This run uses the IHP SG13G2 PDK with a modified .lib file. The gates' delay, capacitance and power values were changed, so the results differ from those of the original IHP SG13G2. The other PDK files (.lef, .gds, wire RC) are unchanged.

<file path="config.mk">
export PLATFORM = ihp-sg13g2
export DESIGN_NAME = huffman_dc_dec
export DESIGN_NICKNAME = d
export VERILOG_FILES = /design/src/rtl/jpeg_huff_pkg.sv /design/src/rtl/dc_code_match.sv /design/src/rtl/huffman_dc_dec.sv
export SDC_FILE = /design/constraint.sdc
export NUM_CORES = 1
export LEC_CHECK = 0
export BUFFER_PORTS_ARGS = -buffer_cell sg13g2_buf_4
export CAP_MARGIN = 40
export CORE_MARGIN = 20
export CORE_UTILIZATION = 28
export CTS_CLUSTER_SIZE = 4
export DETAILED_ROUTE_END_ITERATION = 12
export LIB_FILES = /design/modified/sg13g2_stdcell_typ_1p20V_25C.lib
export PLACE_DENSITY = 0.48
export REMOVE_ABC_BUFFERS = 1
export SLEW_MARGIN = 20
export SYNTH_ARGS = -nofsm -noshare
export SYNTH_HDL_FRONTEND = slang
export SYNTH_HIERARCHICAL = 1
export SYNTH_SLANG_ARGS = --single-unit
</file>
<file path="constraint.sdc">
create_clock -name clk -period 2.8 [get_ports clk]
set_input_delay 0.42 -clock clk [delete_from_list [all_inputs] [get_ports clk]]
set_output_delay 0.42 -clock clk [all_outputs]
set_load 0.005 [all_outputs]
</file>
<file path="src/rtl/jpeg_huff_pkg.sv">
// Shared types, widths and JPEG DC Huffman tables for the DC symbol decoder.
// Holds the decoder state enum, luma/chroma code tables, max code lengths,
// and the helper that turns a raw magnitude field into a signed DC difference.
package jpeg_huff_pkg;

  localparam int CODE_W  = 11;  // code and magnitude register width
  localparam int SIZE_W  = 4;   // category width
  localparam int VALUE_W = 12;  // DC difference width
  localparam int LEN_W   = 4;   // code length counter width
  localparam int NUM_CAT = 12;  // categories 0..11

  localparam logic [LEN_W-1:0] LUMA_MAX_LEN   = 4'd9;
  localparam logic [LEN_W-1:0] CHROMA_MAX_LEN = 4'd11;

  // All-ones prefix of max length: no valid code starts this way
  localparam logic [CODE_W-1:0] LUMA_INVALID_CODE   = 11'h1FF;
  localparam logic [CODE_W-1:0] CHROMA_INVALID_CODE = 11'h7FF;

  typedef enum logic [1:0] {
    ST_IDLE = 2'd0,
    ST_CODE = 2'd1,
    ST_MAG  = 2'd2,
    ST_OUT  = 2'd3
  } state_e;

  // Code values are right-aligned; index is the category
  localparam logic [CODE_W-1:0] LUMA_DC_CODE [0:NUM_CAT-1] = '{
    11'd0,   11'd2,   11'd3,   11'd4,   11'd5,   11'd6,
    11'd14,  11'd30,  11'd62,  11'd126, 11'd254, 11'd510
  };
  localparam logic [LEN_W-1:0] LUMA_DC_LEN [0:NUM_CAT-1] = '{
    4'd2, 4'd3, 4'd3, 4'd3, 4'd3, 4'd3,
    4'd4, 4'd5, 4'd6, 4'd7, 4'd8, 4'd9
  };

  localparam logic [CODE_W-1:0] CHROMA_DC_CODE [0:NUM_CAT-1] = '{
    11'd0,   11'd1,   11'd2,   11'd6,   11'd14,  11'd30,
    11'd62,  11'd126, 11'd254, 11'd510, 11'd1022, 11'd2046
  };
  localparam logic [LEN_W-1:0] CHROMA_DC_LEN [0:NUM_CAT-1] = '{
    4'd2, 4'd2, 4'd2, 4'd3, 4'd4,  4'd5,
    4'd6, 4'd7, 4'd8, 4'd9, 4'd10, 4'd11
  };

  // A leading 1 means a positive value equal to m; a leading 0 means the
  // negative range, recovered as m - (2^size - 1).
  function automatic logic [VALUE_W-1:0] dc_value_calc(
    input logic [CODE_W-1:0] m,
    input logic [SIZE_W-1:0] size
  );
    logic [VALUE_W-1:0] m_ext;
    logic [VALUE_W-1:0] bias;
    m_ext = {1'b0, m};
    bias  = (12'd1 << size) - 12'd1;
    if (size == '0) begin
      dc_value_calc = '0;
    end else if (m[size - 4'd1]) begin
      dc_value_calc = m_ext;
    end else begin
      dc_value_calc = m_ext - bias;
    end
  endfunction

endpackage

</file>
<file path="src/rtl/dc_code_match.sv">
// Combinational DC code lookup against the luma or chroma table.
// Latency: 0 cycles. Backpressure: none (pure lookup).
// Ports: is_luminance/code/length in; hit (code matched), size (category),
//        invalid (max-length all-ones prefix) out.
module dc_code_match
  import jpeg_huff_pkg::*;
(
  input  logic              is_luminance,
  input  logic [CODE_W-1:0] code,
  input  logic [LEN_W-1:0]  length,
  output logic              hit,
  output logic [SIZE_W-1:0] size,
  output logic              invalid
);

  // Tables are prefix-free, so at most one entry can match
  always_comb begin
    hit  = 1'b0;
    size = '0;
    for (int i = 0; i < NUM_CAT; i++) begin
      if (is_luminance) begin
        if (length == LUMA_DC_LEN[i] && code == LUMA_DC_CODE[i]) begin
          hit  = 1'b1;
          size = SIZE_W'(i);
        end
      end else begin
        if (length == CHROMA_DC_LEN[i] && code == CHROMA_DC_CODE[i]) begin
          hit  = 1'b1;
          size = SIZE_W'(i);
        end
      end
    end
  end

  always_comb begin
    if (is_luminance) begin
      invalid = (length == LUMA_MAX_LEN) && (code == LUMA_INVALID_CODE);
    end else begin
      invalid = (length == CHROMA_MAX_LEN) && (code == CHROMA_INVALID_CODE);
    end
  end

endmodule

</file>
<file path="src/rtl/huffman_dc_dec.sv">
// Serial JPEG DC symbol decoder: Huffman category code, then size magnitude bits.
// Latency: L+s bit transfers after start, result valid the cycle after the last bit.
// Backpressure: bit_valid=0 stalls in place; out_ready=0 holds the result in OUT.
// Ports: start/is_luminance begin a symbol; bit_in/bit_valid/bit_ready carry the
//        serial stream; out_valid/out_ready hand off dc_size/dc_value/err.
module huffman_dc_dec
  import jpeg_huff_pkg::*;
(
  input  logic               clk,
  input  logic               rst_n,
  input  logic               start,
  input  logic               is_luminance,
  input  logic               bit_in,
  input  logic               bit_valid,
  output logic               bit_ready,
  output logic               out_valid,
  input  logic               out_ready,
  output logic [SIZE_W-1:0]  dc_size,
  output logic [VALUE_W-1:0] dc_value,
  output logic               err
);

  state_e              r_state;
  logic                r_luma;
  logic [CODE_W-1:0]   r_code;
  logic [LEN_W-1:0]    r_len;
  logic [CODE_W-1:0]   r_mag;
  logic [SIZE_W-1:0]   r_mcnt;
  logic [SIZE_W-1:0]   r_size;
  logic                r_bit_ready;
  logic                r_out_valid;
  logic                r_err;
  logic [SIZE_W-1:0]   r_dc_size;
  logic [VALUE_W-1:0]  r_dc_value;

  logic                w_xfer;
  logic [CODE_W-1:0]   w_code_nxt;
  logic [LEN_W-1:0]    w_len_nxt;
  logic [CODE_W-1:0]   w_mag_nxt;
  logic                w_mag_last;
  logic                w_hit;
  logic [SIZE_W-1:0]   w_size;
  logic                w_invalid;

  // bit_ready is only ever high in CODE/MAG, so a transfer implies one of those
  assign w_xfer     = bit_valid & r_bit_ready;
  // Match against the code including the bit arriving this cycle, so the
  // decision is made on the same edge that accepts the final code bit
  assign w_code_nxt = {r_code[CODE_W-2:0], bit_in};
  assign w_len_nxt  = r_len + 4'd1;
  assign w_mag_nxt  = {r_mag[CODE_W-2:0], bit_in};
  assign w_mag_last = (r_mcnt == r_size - 4'd1);

  dc_code_match u_match (
    .is_luminance (r_luma),
    .code         (w_code_nxt),
    .length       (w_len_nxt),
    .hit          (w_hit),
    .size         (w_size),
    .invalid      (w_invalid)
  );

  always_ff @(posedge clk or negedge rst_n) begin
    if (!rst_n) begin
      r_state     <= ST_IDLE;
      r_luma      <= 1'b0;
      r_code      <= '0;
      r_len       <= '0;
      r_mag       <= '0;
      r_mcnt      <= '0;
      r_size      <= '0;
      r_bit_ready <= 1'b0;
      r_out_valid <= 1'b0;
      r_err       <= 1'b0;
      r_dc_size   <= '0;
      r_dc_value  <= '0;
    end else begin
      case (r_state)
        ST_IDLE: begin
          if (start) begin
            r_state     <= ST_CODE;
            r_luma      <= is_luminance;
            r_code      <= '0;
            r_len       <= '0;
            r_mag       <= '0;
            r_mcnt      <= '0;
            r_size      <= '0;
            r_bit_ready <= 1'b1;
          end
        end

        ST_CODE: begin
          if (w_xfer) begin
            r_code <= w_code_nxt;
            r_len  <= w_len_nxt;
            if (w_hit && w_size != '0) begin
              r_state <= ST_MAG;
              r_size  <= w_size;
            end else if (w_hit || w_invalid) begin
              // Category 0 or a bad prefix: no magnitude field follows
              r_state     <= ST_OUT;
              r_bit_ready <= 1'b0;
              r_out_valid <= 1'b1;
              r_err       <= w_invalid;
              r_dc_size   <= '0;
              r_dc_value  <= '0;
            end
          end
        end

        ST_MAG: begin
          if (w_xfer) begin
            r_mag  <= w_mag_nxt;
            r_mcnt <= r_mcnt + 4'd1;
            if (w_mag_last) begin
              r_state     <= ST_OUT;
              r_bit_ready <= 1'b0;
              r_out_valid <= 1'b1;
              r_err       <= 1'b0;
              r_dc_size   <= r_size;
              r_dc_value  <= dc_value_calc(w_mag_nxt, r_size);
            end
          end
        end

        ST_OUT: begin
          if (out_ready) begin
            r_state     <= ST_IDLE;
            r_out_valid <= 1'b0;
          end
        end

        default: begin
          r_state     <= ST_IDLE;
          r_bit_ready <= 1'b0;
          r_out_valid <= 1'b0;
        end
      endcase
    end
  end

  assign bit_ready = r_bit_ready;
  assign out_valid = r_out_valid;
  assign dc_size   = r_dc_size;
  assign dc_value  = r_dc_value;
  assign err       = r_err;

endmodule

</file>
<file path="ihp-sg13g2_excerpts/config.mk">
# Some lines of ihp-sg13g2/config.mk
# A value set with ?= is a default, which the design's own settings replace.
export DONT_USE_CELLS += \
sg13g2_lgcp_1 \
sg13g2_sighold \
sg13g2_slgcp_1 \
sg13g2_dfrbp_2
export IO_PLACER_V ?= Metal2
export IO_PLACER_H ?= Metal3
export CORE_MARGIN ?= 17.5
export PLACE_DENSITY ?= 0.65
export MIN_ROUTING_LAYER    ?= Metal2
export MAX_ROUTING_LAYER    ?= Metal5
</file>
<file path="ihp-sg13g2_excerpts/tech.lef">
# Some lines of ihp-sg13g2/lef/sg13g2_tech.lef
LAYER Metal1
  TYPE ROUTING ;
  DIRECTION HORIZONTAL ;
  PITCH 0.42 ;
  WIDTH 0.16 ;
END Metal1
LAYER Metal2
  TYPE ROUTING ;
  DIRECTION VERTICAL ;
  PITCH 0.48 ;
  WIDTH 0.20 ;
END Metal2
LAYER Metal3
  TYPE ROUTING ;
  DIRECTION HORIZONTAL ;
  PITCH 0.42 ;
  WIDTH 0.20 ;
END Metal3
LAYER Metal4
  TYPE ROUTING ;
  DIRECTION VERTICAL ;
  PITCH 0.48 ;
  WIDTH 0.20 ;
END Metal4
LAYER Metal5
  TYPE ROUTING ;
  DIRECTION HORIZONTAL ;
  PITCH 0.42 ;
  WIDTH 0.20 ;
END Metal5
# Some lines of ihp-sg13g2/lef/sg13g2_stdcell.lef
SITE CoreSite
  CLASS CORE ;
  SIZE 0.48 BY 3.78 ;
END CoreSite
</file>
<file path="ihp-sg13g2_excerpts/setRC.tcl">
# Some lines of ihp-sg13g2/setRC.tcl
# kohm/um and pF/um, for estimates until the routed wires are extracted.
set_layer_rc -layer Metal2 -resistance 2.53519E-03 -capacitance 1.69121E-04
set_layer_rc -layer Metal3 -resistance 1.54329E-03 -capacitance 1.82832E-04
set_layer_rc -layer Metal4 -resistance 6.31424E-04 -capacitance 1.66454E-04
set_layer_rc -layer Metal5 -resistance 6.84051E-04 -capacitance 8.57431E-05
set_wire_rc -signal -resistance 2.07259E-03 -capacitance 1.73072E-04
set_wire_rc -clock -resistance 2.48603E-03 -capacitance 1.44812E-04
</file>
<file path="ihp-sg13g2_excerpts/modified/cells.lib">
/* modified .lib: these are not the original PDK's values */
/* An excerpt, not the whole library; the values are the modified ones that the flow read. Cells:
   for some kinds of gate, the type with the most total area after synthesis of run 1. Some cells of
   the worst setup path after layout of run 1 are included. Delay tables are given for some arcs of
   that path, cut to the rows and columns near its slews and loads. The other tables are samples,
   cut to their first index points. Other cells, attributes and tables are omitted. */
/* /design/modified/sg13g2_stdcell_typ_1p20V_25C.lib (modified) */
library (sg13g2_stdcell_typ_1p20V_25C) {
  delay_model : table_lookup;
  capacitive_load_unit (1,pf);
  leakage_power_unit : "1pW";
  time_unit : "1ns";
  voltage_unit : "1V";
  nom_voltage : 1.2;
  power_lut_template (POWER_7x7ds1) {
    variable_1 : input_transition_time;
    variable_2 : total_output_net_capacitance;
  }
  lu_table_template (TIMING_DELAY_7x7ds1) {
    variable_1 : input_net_transition;
    variable_2 : total_output_net_capacitance;
  }
  power_lut_template (passive_POWER_7x1ds1) {
    variable_1 : input_transition_time;
  }
  cell (sg13g2_a21oi_1) {
    area : 9.072;
    pin (Y) {
      direction : "output";
      function : "!((A1*A2)+B1)";
      timing () {
        related_pin : "A2";
        timing_sense : negative_unate;
        timing_type : combinational;
        cell_fall (TIMING_DELAY_7x7ds1) {
          index_1 ("0.0186, 0.0966");
          index_2 ("0.001, 0.0234");
          values ( \
            "0.0301712, 0.0953877", \
            "0.0500424, 0.121152" \
          );
        }
      }
    }
    pin (A1) {
      direction : "input";
      capacitance : 0.00198919;
      rise_capacitance : 0.00197071;
      fall_capacitance : 0.00200767;
    }
    pin (A2) {
      direction : "input";
      capacitance : 0.00201266;
      rise_capacitance : 0.00204324;
      fall_capacitance : 0.00198209;
    }
    pin (B1) {
      direction : "input";
      capacitance : 0.00189967;
      rise_capacitance : 0.00194621;
      fall_capacitance : 0.00185314;
    }
  }
  cell (sg13g2_a22oi_1) {
    area : 10.8486;
    cell_leakage_power : 256.9;
    pin (Y) {
      direction : "output";
      function : "!((A1*A2)+(B1*B2))";
      internal_power () {
        related_pin : "B2";
        rise_power (POWER_7x7ds1) {
          index_1 ("0.0186, 0.0966, 0.174");
          index_2 ("0.001, 0.0234, 0.039");
          values ( \
            "0.00256344, 0.0028055, 0.00279382", \
            "0.00230112, 0.00258151, 0.00264136", \
            "0.00235303, 0.00256228, 0.00255382" \
          );
        }
      }
    }
    pin (A1) {
      direction : "input";
      capacitance : 0.00204838;
      rise_capacitance : 0.00203318;
      fall_capacitance : 0.00206359;
    }
    pin (A2) {
      direction : "input";
      capacitance : 0.00204316;
      rise_capacitance : 0.00207706;
      fall_capacitance : 0.00200926;
    }
    pin (B1) {
      direction : "input";
      capacitance : 0.00200499;
      rise_capacitance : 0.00209553;
      fall_capacitance : 0.00191446;
    }
    pin (B2) {
      direction : "input";
      capacitance : 0.00199016;
      rise_capacitance : 0.002032;
      fall_capacitance : 0.00194832;
    }
  }
  cell (sg13g2_and2_1) {
    area : 9.072;
    cell_leakage_power : 279.348;
    pin (X) {
      direction : "output";
      function : "(A*B)";
    }
    pin (A) {
      direction : "input";
      capacitance : 0.00233916;
      rise_capacitance : 0.00234082;
      fall_capacitance : 0.00233748;
    }
    pin (B) {
      direction : "input";
      capacitance : 0.00233323;
      rise_capacitance : 0.00238234;
      fall_capacitance : 0.00228412;
    }
  }
  cell (sg13g2_and3_1) {
    area : 12.7008;
    pin (X) {
      direction : "output";
      function : "(A*B*C)";
      timing () {
        related_pin : "C";
        timing_sense : positive_unate;
        timing_type : combinational;
        cell_rise (TIMING_DELAY_7x7ds1) {
          index_1 ("0.0186, 0.0966, 0.174");
          index_2 ("0.001, 0.0234, 0.039");
          values ( \
            "0.0916397, 0.158708, 0.197963", \
            "0.11748, 0.18513, 0.224297", \
            "0.135973, 0.204921, 0.244312" \
          );
        }
      }
    }
    pin (A) {
      direction : "input";
      capacitance : 0.00233286;
      rise_capacitance : 0.00232631;
      fall_capacitance : 0.0023394;
    }
    pin (B) {
      direction : "input";
      capacitance : 0.00231326;
      rise_capacitance : 0.00235201;
      fall_capacitance : 0.00227451;
    }
    pin (C) {
      direction : "input";
      capacitance : 0.00232068;
      rise_capacitance : 0.00237048;
      fall_capacitance : 0.00227088;
    }
  }
  cell (sg13g2_buf_1) {
    area : 7.2576;
    cell_leakage_power : 159.96;
    pin (X) {
      direction : "output";
      function : "A";
    }
    pin (A) {
      direction : "input";
      capacitance : 0.00190125;
      rise_capacitance : 0.00192589;
      fall_capacitance : 0.0018766;
    }
  }
  cell (sg13g2_buf_4) {
    area : 14.5152;
    pin (X) {
      direction : "output";
      function : "A";
      timing () {
        related_pin : "A";
        timing_sense : positive_unate;
        timing_type : combinational;
        cell_fall (TIMING_DELAY_7x7ds1) {
          index_1 ("0.0186, 0.0966");
          index_2 ("0.001, 0.0936");
          values ( \
            "0.0387157, 0.0785205", \
            "0.061904, 0.102334" \
          );
        }
      }
    }
    pin (A) {
      direction : "input";
      capacitance : 0.00310981;
      rise_capacitance : 0.00324173;
      fall_capacitance : 0.00297789;
    }
  }
  cell (sg13g2_dfrbpq_1) {
    area : 48.9888;
    cell_leakage_power : 857.667;
    pin (Q) {
      direction : "output";
      function : "IQ";
      timing () {
        related_pin : "CLK";
        timing_sense : non_unate;
        timing_type : rising_edge;
        cell_rise (TIMING_DELAY_7x7ds1) {
          index_1 ("0.0186, 0.0966, 0.174");
          index_2 ("0.001, 0.0234");
          values ( \
            "0.107855, 0.152874", \
            "0.133779, 0.179194", \
            "0.151491, 0.196822" \
          );
        }
      }
    }
    pin (CLK) {
      direction : "input";
      capacitance : 0.00229883;
      rise_capacitance : 0.00246456;
      fall_capacitance : 0.00210549;
      internal_power () {
        rise_power (passive_POWER_7x1ds1) {
          index_1 ("0.0186, 0.0966");
          values ( \
            "0.00574434, 0.00554346" \
          );
        }
      }
    }
    pin (D) {
      direction : "input";
      capacitance : 0.00117828;
      rise_capacitance : 0.00116991;
      fall_capacitance : 0.00118667;
    }
    pin (RESET_B) {
      direction : "input";
      capacitance : 0.00422193;
      rise_capacitance : 0.00423017;
      fall_capacitance : 0.00421506;
    }
    ff (IQ,IQN) {
      clear : "RESET_B'";
      clocked_on : "CLK";
      next_state : "D";
    }
  }
  cell (sg13g2_inv_1) {
    area : 5.4432;
    cell_leakage_power : 108.366;
    pin (Y) {
      direction : "output";
      function : "!(A)";
      timing () {
        related_pin : "A";
        timing_sense : negative_unate;
        timing_type : combinational;
        cell_rise (TIMING_DELAY_7x7ds1) {
          index_1 ("0.0186, 0.0966");
          index_2 ("0.001, 0.0234");
          values ( \
            "0.0141896, 0.0585789", \
            "0.027485, 0.0878915" \
          );
        }
      }
    }
    pin (A) {
      direction : "input";
      capacitance : 0.00240866;
      rise_capacitance : 0.00245213;
      fall_capacitance : 0.0023652;
    }
  }
  cell (sg13g2_mux2_1) {
    area : 18.144;
    cell_leakage_power : 238.949;
    pin (X) {
      direction : "output";
      function : "(!S*A0)+(S*A1)";
      timing () {
        related_pin : "A0";
        timing_sense : positive_unate;
        timing_type : combinational;
        cell_rise (TIMING_DELAY_7x7ds1) {
          index_1 ("0.0186, 0.0966, 0.174");
          index_2 ("0.001, 0.0234");
          values ( \
            "0.06221, 0.117818", \
            "0.0901744, 0.146045", \
            "0.109204, 0.165778" \
          );
        }
      }
    }
    pin (A0) {
      direction : "input";
      capacitance : 0.00261372;
      rise_capacitance : 0.00265363;
      fall_capacitance : 0.0025738;
    }
    pin (A1) {
      direction : "input";
      capacitance : 0.00271153;
      rise_capacitance : 0.00275129;
      fall_capacitance : 0.00267178;
    }
    pin (S) {
      direction : "input";
      capacitance : 0.00474729;
      rise_capacitance : 0.00479079;
      fall_capacitance : 0.00470379;
    }
  }
  cell (sg13g2_nand3_1) {
    area : 9.072;
    cell_leakage_power : 158.676;
    pin (Y) {
      direction : "output";
      function : "!(A*B*C)";
    }
    pin (A) {
      direction : "input";
      capacitance : 0.00233261;
      rise_capacitance : 0.00236175;
      fall_capacitance : 0.00230348;
    }
    pin (B) {
      direction : "input";
      capacitance : 0.00243769;
      rise_capacitance : 0.00252308;
      fall_capacitance : 0.0023523;
    }
    pin (C) {
      direction : "input";
      capacitance : 0.00241313;
      rise_capacitance : 0.0025112;
      fall_capacitance : 0.00231505;
    }
  }
  cell (sg13g2_nand4_1) {
    area : 10.8864;
    pin (Y) {
      direction : "output";
      function : "!(A*B*C*D)";
      timing () {
        related_pin : "C";
        timing_sense : negative_unate;
        timing_type : combinational;
        cell_fall (TIMING_DELAY_7x7ds1) {
          index_1 ("0.0186, 0.0966, 0.174");
          index_2 ("0.001, 0.0234");
          values ( \
            "0.0704788, 0.228831", \
            "0.0933076, 0.255521", \
            "0.109259, 0.278721" \
          );
        }
      }
    }
    pin (A) {
      direction : "input";
      capacitance : 0.00232553;
      rise_capacitance : 0.002351;
      fall_capacitance : 0.00230006;
    }
    pin (B) {
      direction : "input";
      capacitance : 0.00243838;
      rise_capacitance : 0.00251665;
      fall_capacitance : 0.00236009;
    }
    pin (C) {
      direction : "input";
      capacitance : 0.00245355;
      rise_capacitance : 0.00254212;
      fall_capacitance : 0.00236497;
    }
    pin (D) {
      direction : "input";
      capacitance : 0.00242947;
      rise_capacitance : 0.00252823;
      fall_capacitance : 0.00233071;
    }
  }
  cell (sg13g2_nor2_1) {
    area : 7.2576;
    cell_leakage_power : 90.3866;
    pin (Y) {
      direction : "output";
      function : "!(A+B)";
    }
    pin (A) {
      direction : "input";
      capacitance : 0.0026758;
      rise_capacitance : 0.00265072;
      fall_capacitance : 0.00270088;
    }
    pin (B) {
      direction : "input";
      capacitance : 0.00256877;
      rise_capacitance : 0.00263364;
      fall_capacitance : 0.0025039;
    }
  }
  cell (sg13g2_nor3_2) {
    area : 16.3296;
    pin (Y) {
      direction : "output";
      function : "!(A+B+C)";
      timing () {
        related_pin : "B";
        timing_sense : negative_unate;
        timing_type : combinational;
        cell_rise (TIMING_DELAY_7x7ds1) {
          index_1 ("0.0966, 0.174");
          index_2 ("0.001, 0.0468");
          values ( \
            "0.0785344, 0.262669", \
            "0.0913484, 0.285714" \
          );
        }
      }
    }
    pin (A) {
      direction : "input";
      capacitance : 0.00506853;
      rise_capacitance : 0.00501064;
      fall_capacitance : 0.00512641;
    }
    pin (B) {
      direction : "input";
      capacitance : 0.00506158;
      rise_capacitance : 0.00506013;
      fall_capacitance : 0.00506303;
    }
    pin (C) {
      direction : "input";
      capacitance : 0.00490323;
      rise_capacitance : 0.00505397;
      fall_capacitance : 0.00475248;
    }
  }
  cell (sg13g2_o21ai_1) {
    area : 9.072;
    cell_leakage_power : 164.632;
    pin (Y) {
      direction : "output";
      function : "!((A1+A2)*B1)";
      timing () {
        related_pin : "A1";
        timing_sense : negative_unate;
        timing_type : combinational;
        cell_rise (TIMING_DELAY_7x7ds1) {
          index_1 ("0.0186, 0.0966, 0.174");
          index_2 ("0.001, 0.0234, 0.039");
          values ( \
            "0.0561469, 0.187847, 0.278027", \
            "0.0800926, 0.215067, 0.305484", \
            "0.0956626, 0.238363, 0.329111" \
          );
        }
      }
      internal_power () {
        related_pin : "B1";
        rise_power (POWER_7x7ds1) {
          index_1 ("0.0186, 0.0966, 0.174");
          index_2 ("0.001, 0.0234");
          values ( \
            "0.000914854, 0.00119228", \
            "0.000832005, 0.00106478", \
            "0.000912103, 0.000986637" \
          );
        }
      }
    }
    pin (A1) {
      direction : "input";
      capacitance : 0.00273096;
      rise_capacitance : 0.00280599;
      fall_capacitance : 0.00265593;
    }
    pin (A2) {
      direction : "input";
      capacitance : 0.00270589;
      rise_capacitance : 0.00285731;
      fall_capacitance : 0.00255446;
    }
    pin (B1) {
      direction : "input";
      capacitance : 0.0025998;
      rise_capacitance : 0.00267269;
      fall_capacitance : 0.00252691;
    }
  }
  cell (sg13g2_or2_1) {
    area : 9.072;
    cell_leakage_power : 132.129;
    pin (X) {
      direction : "output";
      function : "(A+B)";
      timing () {
        related_pin : "A";
        timing_sense : positive_unate;
        timing_type : combinational;
        cell_rise (TIMING_DELAY_7x7ds1) {
          index_1 ("0.0966, 0.174");
          index_2 ("0.001, 0.0234");
          values ( \
            "0.0766949, 0.131223", \
            "0.0963475, 0.151588" \
          );
        }
      }
    }
    pin (A) {
      direction : "input";
      capacitance : 0.00239469;
      rise_capacitance : 0.00238552;
      fall_capacitance : 0.00240384;
    }
    pin (B) {
      direction : "input";
      capacitance : 0.00222821;
      rise_capacitance : 0.00227849;
      fall_capacitance : 0.00217791;
    }
  }
  cell (sg13g2_xnor2_1) {
    area : 14.5152;
    cell_leakage_power : 323.313;
    pin (Y) {
      direction : "output";
      function : "!(A^B)";
      timing () {
        related_pin : "A";
        timing_sense : non_unate;
        timing_type : combinational;
        cell_rise (TIMING_DELAY_7x7ds1) {
          index_1 ("0.0186, 0.0966, 0.174");
          index_2 ("0.001, 0.0234, 0.039");
          values ( \
            "0.0369893, 0.126762, 0.187916", \
            "0.0557177, 0.148636, 0.210038", \
            "0.0673521, 0.16753, 0.229461" \
          );
        }
      }
    }
    pin (A) {
      direction : "input";
      capacitance : 0.00387904;
      rise_capacitance : 0.00390194;
      fall_capacitance : 0.00385613;
    }
    pin (B) {
      direction : "input";
      capacitance : 0.00351093;
      rise_capacitance : 0.00352563;
      fall_capacitance : 0.00349624;
    }
  }
}
</file>
(results with the modified .lib)
# After elaboration in Yosys (flattened, before gate mapping)
# Cells that the tools add are included.
# Widths: inputs -> output; s select.
[classes]
n_shift = 1
n_bitwise = 1
add_sub_neg = 5
n_mux = 123
n_reduce_logical = 37
order_cmp = 1
n_eq_ne = 39
[ops]
columns = ["operator", "n"]
rows = [
  ["$mux 4", 41],
  ["$mux 12", 7],
  ["$mux 1", 53],
  ["$pmux 10 s2", 2],
  ["$eq 11x3->1 const B", 3],
  ["$pmux 4 s2", 4],
  ["$mux 10", 3],
  ["$pmux 12 s2", 1],
  ["$eq 11x11->1 const B", 2],
  ["$eq 11x2->1 const B", 2],
  ["$eq 11x9->1 const B", 2],
  ["$logic_and 1x1->1", 19],
  ["$eq 4x3->1 const B", 4],
  ["$eq 4x4->1 const B", 4],
  ["$ne 2x2->1 const B", 8],
  ["$mux 2", 7],
  ["$reduce_and 7->1", 2],
  ["$reduce_and 6->1", 2],
  ["$shl 1x4->12 const A", 1],
  ["$sub 11x12->12", 1],
  ["$sub 12x1->12 const B", 1],
  ["$eq 11x1->1 const B", 1],
  ["$eq 11x10->1 const B", 1],
  ["$eq 11x4->1 const B", 1],
  ["other kinds (27)", 35],
]
[totals]
regBits = 54
wordCells = 219

# Longest topological paths before layout
# Gate-level depths: netlist of run 1.
[depth]
word_depth = 31
ltp_mapped = 19
mapped_depth_nobuf = 17

# By module
# The synthesis of run 1 kept the hierarchy.
[modules_own_cells]
columns = ["mod", "area_each_um2", "seq_area_each_um2", "instances", "cells_per_inst"]
rows = [
  ["huffman_dc_dec", 6666.6, 2645.4, 1, 473],
  ["dc_code_match", 887.1, 0.0, 1, 93],
]

# Worst setup path before layout of run 1
# No wires, ideal clock.
[synth_path]
path_type = "input port to flip-flop"
startpoint = "in bit_in"
endpoint = "reg r_dc_value[10] (netlist: dc_value[10])"
arrival_ns = 1.639
path_slack_ns = 1.081
stages = 16
cell_sequence = "nand2b_1 -> nor3_2 -> and3_1 -> nand4_1 -> and2_1 -> nand4_1 -> buf_1 -> or2_1 -> and2_1 -> a21oi_1 -> nand3b_1 -> nor3_2 -> buf_8 -> nand4_1 -> a21o_1 -> nand3_1"
[synth_between]
elab_chain_len = 28
word_cells_on_any_way = 117
classes_between = "1 x add/sub; 18 x eq/ne; 75 x mux; 23 x reduce/logical"
[synth_lines]
columns = ["item", "line", "source"]
rows = [
  ["start: declaration", "huffman_dc_dec.sv:13", "input logic bit_in,"],
  ["$logic_not 11->1", "dc_code_match.sv:22, dc_code_match.sv:27", ""],
  ["$logic_and 1x1->1", "dc_code_match.sv:22, dc_code_match.sv:27", ""],
  ["$mux 1", "dc_code_match.sv:22, dc_code_match.sv:27", ""],
  ["$mux 1, on equally long branches", "dc_code_match.sv:27, dc_code_match.sv:22", ""],
  ["$mux 1", "dc_code_match.sv:21", "if (is_luminance) begin"],
  ["$mux 1, on equally long branches", "dc_code_match.sv:27, dc_code_match.sv:22", ""],
  ["$mux 1", "dc_code_match.sv:21", ""],
  ["$mux 1, on equally long branches", "dc_code_match.sv:27, dc_code_match.sv:22", ""],
  ["[13 not listed]", "--", ""],
  ["$mux 1, on equally long branches", "dc_code_match.sv:27, dc_code_match.sv:22", ""],
  ["$mux 1", "dc_code_match.sv:21", ""],
  ["$mux 1, on equally long branches", "dc_code_match.sv:27, dc_code_match.sv:22", ""],
  ["$mux 1 (*)", "dc_code_match.sv:21", ""],
  ["named net w_hit", "huffman_dc_dec.sv:41", "logic w_hit;"],
  ["$logic_or 1x1->1 or $logic_and 1x1->1 (tied branches)", "huffman_dc_dec.sv:99, huffman_dc_dec.sv:96", ""],
  ["$ne 2x2->1 (no source line)", "--", ""],
  ["$reduce_and 6->1 (no source line) (*)", "--", ""],
  ["end signal: assignment", "huffman_dc_dec.sv:121", "r_dc_value <= dc_value_calc(w_mag_nxt, r_size);"],
  ["end: declaration", "huffman_dc_dec.sv:34", "logic [VALUE_W-1:0] r_dc_value;"],
]
# The timed path passes the listed nets; every way through them passes the cells marked *. The select of a mux whose other input is x is not followed.
# A chain may end at the register's enable or synchronous reset.

# Final worst setup path of run 1
[layout_path]
startpoint = "in bit_in"
endpoint = "reg r_dc_value[8] (netlist: dc_value[8])"
# Same word-level chain as after synthesis.

# Cells and area after synthesis of run 1, for the excerpt's cell types
[synth_cell_usage]
columns = ["cell_type", "n", "area_um2"]
rows = [
  ["dfrbpq_1", 54, 2645.4],
  ["o21ai_1", 62, 562.5],
  ["a22oi_1", 40, 433.9],
  ["nor2_1", 47, 341.1],
  ["nand3_1", 33, 299.4],
  ["inv_1", 53, 288.5],
  ["a21oi_1", 27, 244.9],
  ["buf_1", 31, 225.0],
  ["xnor2_1", 15, 217.7],
  ["mux2_1", 10, 181.4],
  ["nand4_1", 16, 174.2],
  ["or2_1", 10, 90.7],
  ["and2_1", 8, 72.6],
  ["buf_4", 5, 72.6],
  ["and3_1", 3, 38.1],
  ["nor3_2", 2, 32.7],
  ["types not in the excerpt (21)", 150, 1633.0],
  ["all cells", 566, 7553.6],
]

# Cell delays on the worst setup path of the routed design of run 1
# With extracted wires. A load is pins plus wire; the timer also models wire resistance, so a delay can differ from the table's value at that load.
[layout_path_start]
path_type = "input port to flip-flop"
input_arrival_ns = 0.4200
[layout_arcs]
columns = ["cell_type", "pins", "edges", "wire_delay_in_ns", "input_slew_ns", "load_pF", "arc_delay_ns"]
rows = [
  ["buf_4", "A to X", "fall to fall", 0.0001, 0.0002, 0.0184, 0.0406],
  ["nand2b_1", "A_N to Y", "fall to fall", 0.0002, 0.0171, 0.0174, 0.1174],
  ["nor3_2", "B to Y", "fall to rise", 0.0003, 0.0978, 0.0096, 0.1134],
  ["and3_1", "C to X", "rise to rise", 0.0001, 0.0889, 0.0062, 0.1306],
  ["nand4_1", "C to Y", "rise to fall", 0.0000, 0.0411, 0.0036, 0.0956],
  ["and2_1", "B to X", "fall to fall", 0.0000, 0.0757, 0.0063, 0.0901],
  ["nand4_1", "C to Y", "fall to rise", 0.0001, 0.0275, 0.0189, 0.0797],
  ["or2_1", "A to X", "rise to rise", 0.0002, 0.0967, 0.0077, 0.0930],
  ["and2_1", "B to X", "rise to rise", 0.0001, 0.0347, 0.0067, 0.0845],
  ["a21oi_1", "A2 to Y", "rise to fall", 0.0000, 0.0366, 0.0034, 0.0418],
  ["nand3b_1", "A_N to Y", "fall to fall", 0.0000, 0.0364, 0.0120, 0.1342],
  ["nor3_2", "B to Y", "fall to rise", 0.0001, 0.1105, 0.0249, 0.1777],
  ["buf_1", "A to X", "rise to rise", 0.0006, 0.1660, 0.0277, 0.1118],
  ["buf_1", "A to X", "rise to rise", 0.0004, 0.0741, 0.0198, 0.0797],
  ["nand4_1", "B to Y", "rise to fall", 0.0001, 0.0548, 0.0036, 0.0930],
  ["a21o_1", "A2 to X", "fall to fall", 0.0000, 0.0759, 0.0032, 0.0896],
  ["nand4_1", "C to Y", "fall to rise", 0.0000, 0.0194, 0.0025, 0.0338],
]
[layout_capture]
arrival_ns = 2.0288
required_time_ns = 2.8193
path_slack_ns = 0.7906

(results with the modified .lib)
==> impl_metrics.py, run 1 <==
metrics = {
    "setup_path": {
        "cp_max_fo": 8,
        "r2r_end": "dc_value[8]",
        "end_kind": "flip-flop",
        "cp.required_ns": 2.82,
        "rr_worst_depth": 17,
        "worstReg2RegStart": "r_len[0]",
        "critPathLaunchType": "primary input",
        "critPathLaunch": "bit_in",
        "cp.arrival_ns": 2.03,
        "crit_type": "in2reg",
        "rrSetupSlack_ns": 0.80,
    },
    "finish": {
        "final-seq-area_mm2": 0.002645,
        "syn_to_final_growth_pct": 6.868,
        "filler_cell_count": 1805,
        "drive_gt1_frac": 0.07225,
        "num_antenna_cells": 0,
        "multi_input_area_mm2": 0.004140,
        "final_net_count": 616,
    },
    "job": {
        "maxCapViolations": 0,
    },
    "floorplanning": {
        "std_cell_rows": 42,
        "ios": 26,
        "core_mm2": 0.02599,
        "taps": 0,
        "initial_core_util": 0.2907,
        "die-area_mm2": 0.04172,
        "die_x_um": 204.3,
        "dieHeight_um": 204.3,
    },
    "global_route": {
        "antenna_found_initial": 0,
        "grt_max_degree": 9,
        "grt_overflow_total": 0,
        "track_usage": 0.05138,
        "grt_pass1_vias": 4022,
        "grt_pass1_wl_mm": 25.55,
    },
    "timing": {
        "layout_setup_ws_ns": 0.7906,
        "slew_viol_final": 0,
        "fin_worst_hold_slack_ns": 0.1962,
        "drv_fanout": 0,
        "hold_viol": 0,
        "slew_headroom": 0.8937,
        "period_minus_slack_ns": 2.009,
        "fmax_mhz": 497.7,
        "period_share": 0.7177,
        "tightest_slew_ns": 0.2666,
        "rsz0062_at_grt": "no",
        "fin_skew_ns": 0.003189,
        "fin_setup_tns_ns": 0,
        "setup_viol_count_final": 0,
    },
    "placement": {
        "place_hpwl_mm": 12.47,
        "port_buffers": 25,
        "dp_slack_ns": 0.6857,
        "gp_congestion": 0.4771,
    },
    "yosys": {
        "syn_inst": 566,
        "synth.avg_cell_area_um2": 13.35,
        "synthDistinctLibCells": 37,
        "ys_ff_latch": 54,
        "ys.flop_type": "dfrbpq_1",
        "yosysSeqAreaShare": 0.3502,
        "yosys_warnings": 4,
        "syn_area_mm2": 0.007555,
    },
    "clock_tree": {
        "clkTransAtPathRegs_ns": 0.02,
        "cts_buffer_depth": 2,
        "hold_buffers": 0,
        "cts-root-buf": "buf_8",
        "ctsHtreeMaxLevel": 3,
        "cts_setup_buffers": 0,
        "cts.repair.resized": 0,
        "cts_tree": "built",
        "clk_latency_ns": 0.10,
        "cts.sinks": 54,
        "cts_made_buffers": 9,
    },
    "detailed_routing": {
        "initialDrtViolationCount": 253,
        "wl_mm": 15.74,
        "vias": 4071,
        "antenna_left": 0,
        "wire_per_inst_um": 25.85,
        "via_per_inst": 6.685,
        "drcViolationCount": 0,
        "drtPass1Iterations": 4,
    },
    "power_and_ir_drop": {
        "powerDensity_mw_per_mm2": 299.1,
        "ir_drop_mv": 3.344,
        "power.leakage_uw": 1.919,
    },
    "hold_path": {
        "min_path_type": "reg2reg",
        "whs_path_depth": 2,
        "worstHoldEndpoint": "dc_value[11]",
        "hold_path_startpoint": "dc_value[11]",
    },
    "outcome": {
        "status": "completed",
    },
}
## cell type report
cell class / count / share of cell area
timing repair buffer: 81 / 0.09528
clock inverter: 2 / 0.001348
sequential: 54 / 0.3276
inverter: 54 / 0.03663
multi-input combinational: 409 / 0.5128
clock buffer: 9 / 0.02629
## layout by cell type (no fill, tap or decap), types with 25 or more instances in the layout
cell | synthesis | routed
a22oi_1 | 40 | 40
nand2_1 | 39 | 39
nand3_1 | 33 | 33
dfrbpq_1 | 54 | 54
o21ai_1 | 62 | 62
nor2_1 | 47 | 47
inv_1 | 53 | 55
a21oi_1 | 27 | 27
buf_1 | 31 | 56
buf_4 | 5 | 25
## flip-flops by register name (all words and copies together), names as in the netlist
signal,count
r_mag,10
r_code,10
bit_ready,1
dc_size,4
out_valid,1
r_len,4
dc_value,12
err,1
r_state,2
r_size,4
r_luma,1
r_mcnt,4
## power by group
group	internal [uW]	switching (uW)
combinational	479	836
sequential	660	100
clock	161	176
## metrics by stage
step	cells	instance area, um^2	power [uW]	util
6_report	609	8074	2415	0.3107
3_5_place_dp	598	7851	2073	0.3021
3_3_place_gp	598	7851	2057	0.3021
5_1_grt	609	8074	2656	0.3107
4_1_cts	609	8074	2426	0.3107
2_1_floorplan	517	7082	1641	-
## synth_stat cells, drive strengths merged, types with 6 or more instances
master	number	share of area
and2	9	0.011
nand3	33	0.040
nand3b	6	0.010
a21oi	27	0.032
xnor2	15	0.029
mux2	10	0.024
nand2	40	0.039
a21o	12	0.020
nor2b	10	0.012
nor4	12	0.019
o21ai	62	0.074
or2	10	0.012
a22oi	40	0.057
inv	54	0.039
nor2	49	0.048
buf	49	0.063
dfrbpq	54	0.35
nor3	18	0.024
nand4	16	0.023
xor2	9	0.017
a221oi	7	0.013
nand2b	13	0.016
## kinds of logic (layout without fill, tap and decap cells)
logic type | count (synthesis) | count (layout) | share of synthesized area
AOI/OAI and AO/OA | 148 | 148 | 0.1980
buffers and inverters | 103 | 146 | 0.1018
and+or+nand+nor | 225 | 225 | 0.2697
muxes | 12 | 12 | 0.03411
DFF | 54 | 54 | 0.3502
xor gates and xnor gates | 24 | 24 | 0.04612
## worst max-delay path by stage
| stage | endpoint | slack (ns) | cells past startpoint |
|---|---|---|---|
| global route | dc_value[8] | 0.53 | 17 |
| CTS | dc_value[8] | 0.79 | 17 |
| global placement | dc_value[8] | 0.73 | 17 |
| floorplan | dc_value[10] | 0.62 | 14 |
| finish | dc_value[8] | 0.79 | 17 |
| detailed placement | dc_value[8] | 0.69 | 17 |
## per-layer routing
metal	vias to the layer above	part of all wire	global-route usage	wire length, um
Metal1	2097	-	-	-
Metal2	1876	0.54	0.1275	8440
Metal5	-	0	0	0
Metal3	98	0.43	0.08191	6813
Metal4	0	0.031	0.001268	486
## worst max-delay path, cell delays in order
cell and delay (ns):
buf_4 0.04, nand2b_1 0.12, nor3_2 0.11, and3_1 0.13
nand4_1 0.10, and2_1 0.09, nand4_1 0.08, or2_1 0.09
and2_1 0.08, a21oi_1 0.04, nand3b_1 0.13, nor3_2 0.18
buf_1 0.11, buf_1 0.08, nand4_1 0.09, a21o_1 0.09
nand4_1 0.03
Note: power is estimated with default switching activity, not from simulation.
==> run 2: changes to the inputs <==
Settings changed: ABC_AREA set to 1, PLACE_DENSITY 0.48 to 0.5.
Clock period 2.8 ns to 1.84 ns, I/O delays scaled along.
(results with the modified .lib)
==> run 2 against run 1 <==
- sequential share of layout area rose by 1.6 points
- final cell count shrank 1.5%
- global-route usage down 0.075 points
- synthesized cell count shrank 7.2%
- sequential power up 60%
- clock power grew 54%
- sequential cell count unchanged
- combinational power rose by 23%
- clock skew grew 0.0013 ns
- core utilization grew 1.7 points
- die area decreased by 8.2%
- critical path type is now reg2reg
==> impl_metrics.py, run 2 <==
metrics = {
    "detailed_routing": {
        "vias": 3618,
        "antenna_left": 0,
        "via_per_inst": 6.030,
        "wl_mm": 14.42,
        "drtPass1Iterations": 4,
        "drcViolationCount": 0,
        "initialDrtViolationCount": 139,
        "wire_per_inst_um": 24.04,
    },
    "yosys": {
        "synthDistinctLibCells": 32,
        "syn_area_mm2": 0.006788,
        "netlist_top_cells_count": "inv_1 (88), nand2_1 (65), nor2_1 (57), dfrbpq_1 (54), a21oi_1 (45)",
        "synth.avg_cell_area_um2": 12.93,
        "netlist_top_cells_area": "dfrbpq_1 (39%), inv_1 (7.1%), nand2_1 (7.0%)",
        "yosysTopAreaCell": "dfrbpq_1",
        "yosysSeqAreaShare": 0.3898,
        "ys_ff_latch": 54,
        "ys.flop_type": "dfrbpq_1",
        "synth_top_cell_area_share": 0.3898,
        "yosys_warnings": 4,
        "syn_inst": 525,
        "synth_most_common_cell": "inv_1",
    },
    "floorplanning": {
        "core_mm2": 0.02351,
        "die-area_mm2": 0.03830,
        "die_x_um": 195.7,
        "initial_core_util": 0.2887,
        "std_cell_rows": 40,
        "taps": 0,
        "dieHeight_um": 195.7,
        "ios": 26,
    },
    "global_route": {
        "antenna_found_initial": 0,
        "track_usage": 0.05063,
        "busiest_layer": "Metal2",
        "grt_max_degree": 9,
        "metal2_usage": 0.1148,
        "grtUsagemetal3": 0.09012,
        "grt_overflow_total": 0,
        "gr-usage-metal4": 0,
        "grt_pass1_wl_mm": 22.86,
        "grt_pass1_vias": 3684,
    },
    "placement": {
        "port_buffers": 25,
        "dp_slack_ns": -0.007939,
        "gp_congestion": 0.4867,
        "place_hpwl_mm": 11.22,
    },
    "finish": {
        "mostFrequentLayoutCell": "inv_1",
        "drive_gt1_frac": 0.1633,
        "syn_to_final_growth_pct": 13.47,
        "most-common-layout-cells": "inv_1 (89), nand2_1 (61), nor2_1 (54)",
        "num_antenna_cells": 0,
        "final_net_count": 607,
        "largest_reg_flops": 12,
    },
    "timing": {
        "setup_viol_count_final": 0,
        "tightest_slew_ns": 0.2251,
        "slew_headroom": 0.9102,
        "slew_viol_final": 0,
        "drv_fanout": 0,
        "fmax_mhz": 552.3,
        "layout_setup_ws_ns": 0.02924,
        "fin_skew_ns": 0.004478,
        "period_share": 0.9841,
        "period_minus_slack_ns": 1.811,
        "hold_viol": 0,
        "fin_worst_hold_slack_ns": 0.2022,
    },
    "setup_path": {
        "cp.arrival_ns": 1.83,
        "worst_path_max_delay_cell": "nand3_1",
        "cp.required_ns": 1.86,
        "end_kind": "flip-flop",
        "critPathTopFamily": "simple AND/OR/NAND/NOR gates",
        "critPathLaunchType": "flip-flop",
        "cp_max_fo": 6,
        "path_buf_inv": 4,
        "crit_path_max_incr_delay_ns": 0.15,
        "crit_type": "reg2reg",
    },
    "clock_tree": {
        "ctsHtreeMaxLevel": 3,
        "hold_buffers": 0,
        "cts.sinks": 54,
        "clkTransAtPathRegs_ns": 0.02,
        "cts-root-buf": "buf_8",
        "cts_made_buffers": 9,
        "cts_buffer_depth": 2,
        "clk_latency_ns": 0.10,
        "cts_tree": "built",
    },
    "power_and_ir_drop": {
        "seqPwrFrac": 0.361,
        "p_clk_frac": 0.155,
        "internal_power_uw": 1863,
        "power.leakage_uw": 1.692,
        "power_uw": 3371,
        "p_sw_uw": 1506,
        "ir_drop_mv": 3.451,
        "netSwitchingFraction": 0.4468,
        "powerDensity_mw_per_mm2": 437.7,
        "share_comb_of_total_power": 0.484,
    },
    "outcome": {
        "status": "completed",
    },
    "hold_path": {
        "min_path_type": "reg2reg",
    },
    "job": {
        "maxCapViolations": 0,
    },
}
## run 2: path summary, 6_finish.rpt
path,startpoint,end,slack [ns],cells past startpoint
worst max register to register,r_len[0],r_mcnt[3],0.03,25
min in group asynchronous,rst_n,dc_value[7],0.31,1
max in group asynchronous,rst_n,r_len[0],1.18,4
worst max-delay path,r_len[0],r_mcnt[3],0.03,25
worst min-delay path,dc_value[6],dc_value[6],0.20,2
worst min register to register,dc_value[6],dc_value[6],0.20,2
## run 2: final cells by class
cell class              instances  area, um^2
clock buffers                   9       212.3
clock inverters                 2       10.89
inverters                      98       575.2
fillers                      1653       15810
multi-input cells             368        3569
flip-flops and latches         54        2647
repair buffers                 69       687.7
## run 2: logic make-up after synthesis
family	after synthesis	share of synthesized area
xor gates and xnor gates	28	0.05988
buffers and inverters	103	0.09223
and+or+nand+nor	231	0.2943
muxes	1	0.002673
AOI/OAI and AO/OA	108	0.1611
DFF	54	0.3898
## run 2: through the flow
stage | cell area (um^2) | TNS, ns | utilization | instances
2_1_floorplan | 6735 | 0 | - | 520
3_3_place_gp | 7288 | 0 | 0.3100 | 571
3_5_place_dp | 7288 | -0.01093 | 0.3100 | 571
4_1_cts | 7519 | 0 | 0.3198 | 582
5_1_grt | 7702 | -0.6561 | 0.3275 | 600
6_report | 7702 | 0 | 0.3275 | 600
## run 2: layer usage
layer | vias to the layer above | part of all wire | wire length, um
Metal5 | - | 0 | 0
Metal2 | 1663 | 0.48 | 6853
Metal4 | 0 | 0.033 | 479
Metal1 | 1879 | - | -
Metal3 | 76 | 0.49 | 7088
## run 2: repair_timing
| item | 4_1_cts | 5_1_grt |
|---|---|---|
| resized for setup | 1 | 13 |
| pin swaps | 0 | 22 |
| setup buffers | 0 | 18 |
| setup endpoints to repair | 5 | 35 |
| cloned | 0 | 0 |
## run 2: worst reg2reg max path, delay by kind of cell, from the launching register on
| kind | cells | stage delay, ns |
|---|---|---|
| compound gates | 1 | 0.09 |
| simple gates | 19 | 1.30 |
| buf+inv | 4 | 0.10 |
| flops | 1 | 0.13 |
| xor+xnor | 1 | 0.10 |
## run 2: power by group through the flow
stage	sequential, uW	clock, uW	combinational, uW
2_1_floorplan	1170	0	1050
3_3_place_gp	1220	0	1520
3_5_place_dp	1220	0	1520
4_1_cts	1220	545	1530
5_1_grt	1250	587	1880
6_report	1220	523	1630
==> run 3: changes to the inputs <==
--- a/config.mk
+++ b/config.mk
@@ -10,9 +10,9 @@
 export CAP_MARGIN = 40
 export CORE_MARGIN = 20
-export CORE_UTILIZATION = 28
+export CORE_UTILIZATION = 54
 export CTS_CLUSTER_SIZE = 4
 export DETAILED_ROUTE_END_ITERATION = 12
 export LIB_FILES = /design/modified/sg13g2_stdcell_typ_1p20V_25C.lib
-export PLACE_DENSITY = 0.5
+export PLACE_DENSITY = 0.82
 export REMOVE_ABC_BUFFERS = 1
 export SLEW_MARGIN = 20
==> constraint.sdc (replaced) <==
create_clock -name clk -period 1.84 [get_ports clk]
set_input_delay 0.276 -clock clk [delete_from_list [all_inputs] [get_ports clk]]
set_output_delay 0.276 -clock clk [all_outputs]
set_load 0.02 [all_outputs]
(results with the modified .lib)
==> run 3 against run 2 <==
- first-iteration DRC count up 120%
- final cell count down 0.17%
- routed wire length down 7.1%
- largest power group unchanged
- highest routed layer is now Metal5
==> impl_metrics.py, run 3 (synthesis results as in run 2) <==
metrics = {
    "clock_tree": {
        "cts-root-buf": "buf_4",
        "hold_buffers": 0,
        "clk_latency_ns": 0.14,
        "cts_buffer_depth": 2,
        "cts_tree": "built",
        "ctsHtreeMaxLevel": 3,
        "clkTransAtPathRegs_ns": 0.03,
        "cts_made_buffers": 9,
        "cts.sinks": 54,
    },
    "timing": {
        "slew_viol_final": 0,
        "fmax_mhz": 559.4,
        "tightest_slew_ns": 0.2404,
        "period_share": 0.9716,
        "hold_viol": 0,
        "fin_setup_tns_ns": 0,
        "period_minus_slack_ns": 1.788,
        "slew_headroom": 0.9041,
        "drv_fanout": 0,
        "setup_viol_count_final": 0,
        "fin_skew_ns": 0.007458,
    },
    "finish": {
        "drive_gt1_frac": 0.1703,
        "num_antenna_cells": 0,
        "multi_input_area_mm2": 0.003569,
        "filler_cell_count": 612,
        "final_net_count": 606,
        "syn_to_final_growth_pct": 12.24,
        "stdcell_count": 599,
        "most-common-layout-cells": "inv_1 (90), nand2_1 (61), nor2_1 (52), dfrbpq_1 (52), a21oi_1 (44)",
        "largest_reg_flops": 12,
        "utilization": 0.6436,
        "final-seq-area_mm2": 0.002649,
        "mostFrequentLayoutCell": "inv_1",
    },
    "outcome": {
        "status": "completed",
    },
    "hold_path": {
        "hold_path_startpoint": "dc_value[6]",
        "min_path_type": "reg2reg",
    },
    "global_route": {
        "grt_pass1_vias": 3556,
        "grt_overflow_total": 0,
        "antenna_found_initial": 0,
        "grt_pass1_wl_mm": 21.24,
        "track_usage": 0.07856,
        "grt_max_degree": 9,
    },
    "detailed_routing": {
        "initialDrtViolationCount": 305,
        "antenna_left": 0,
        "wl_mm": 13.40,
        "vias": 3665,
        "drcViolationCount": 0,
        "wl_metal2_mm": 6.461,
        "wl_metal4_um": 704,
        "via_per_inst": 6.119,
        "wire_per_inst_um": 22.37,
        "metal3_length_mm": 6.204,
        "drtPass1Iterations": 5,
    },
    "setup_path": {
        "cp_max_fo": 8,
        "crit_path_max_incr_delay_ns": 0.13,
        "end_kind": "flip-flop",
        "critPathLaunch": "r_len[1]",
        "worstReg2RegStart": "r_len[1]",
        "cp.required_ns": 1.90,
        "cp.arrival_ns": 1.84,
        "crit_type": "reg2reg",
        "worst_path_max_delay_cell": "dfrbpq_2",
        "critPathLaunchType": "flip-flop",
    },
    "floorplanning": {
        "die_x_um": 152.1,
        "initial_core_util": 0.5734,
        "dieHeight_um": 152.1,
        "die-area_mm2": 0.02314,
        "std_cell_rows": 28,
        "core_mm2": 0.01184,
        "taps": 0,
        "ios": 26,
    },
    "power_and_ir_drop": {
        "powerDensity_mw_per_mm2": 429.9,
        "ir_drop_mv": 4.683,
        "power.leakage_uw": 0.5031,
        "power_uw": 3275,
    },
    "placement": {
        "port_buffers": 25,
        "place_hpwl_mm": 10.55,
        "gp_congestion": 0.5064,
        "place_inst": 570,
    },
    "job": {
        "maxCapViolations": 0,
    },
}
-- run 3: worst max-delay path: cells and delay by family, from the launching register on --
family | cells | cell delay [ns]
AND/OR/NAND/NOR | 21 | 1.27
flip-flops | 1 | 0.13
buffers and inverters | 6 | 0.24
XOR/XNOR | 1 | 0.06
-- run 3: layout make-up --
cell class,count,area share
clock buffer,9,0.01715
clock inverter,2,0.001429
inverter,98,0.07526
multi-input combinational,368,0.4684
sequential,54,0.3477
timing repair buffer,68,0.09002
-- run 3: power by group --
part | switching [uW] | internal [uW] | total [uW]
clock network | 230 | 124 | 354
logic | 1130 | 570 | 1710
registers | 160 | 1060 | 1220
total | 1520 | 1750 | 3270
-- run 3: path summary, 6_finish.rpt --
path | endpoint | cells after the start | slack [ns]
max reg2reg | r_mcnt[3] | 28 | 0.05
min reg2reg | dc_value[6] | 2 | 0.20
max | r_mcnt[3] | 28 | 0.05
min | dc_value[6] | 2 | 0.20
min in group asynchronous | out_valid | 1 | 0.27
max in group asynchronous | r_mag[3] | 4 | 1.19
-- run 3: timing repair --
item | in CTS | in global routing
setup endpoints to repair | 20 | 31
gates resized for setup | 1 | 17
setup buffers | 2 | 16
pin swaps | 2 | 17
-- run 3: through the flow --
step / setup WS, ns / hold WS [ns] / instance area (um^2)
6_report: 0.05230 / 0.2036 / 7619
3_5_place_dp: -0.09680 / 0.1989 / 7279
5_1_grt: -0.07408 / 0.2132 / 7619
4_1_cts: 0.009253 / 0.2065 / 7444
3_3_place_gp: 0.04806 / 0.1968 / 7279
2_1_floorplan: 0.1900 / 0.1852 / 6735
-- run 3: per-layer routing --
metal,vias to the layer above,global-route usage,share of wire
Metal1,1879,-,-
Metal2,1644,0.1893,0.48
Metal3,140,0.1311,0.46
Metal4,2,0.0001966,0.053
Metal5,-,0,0.0020
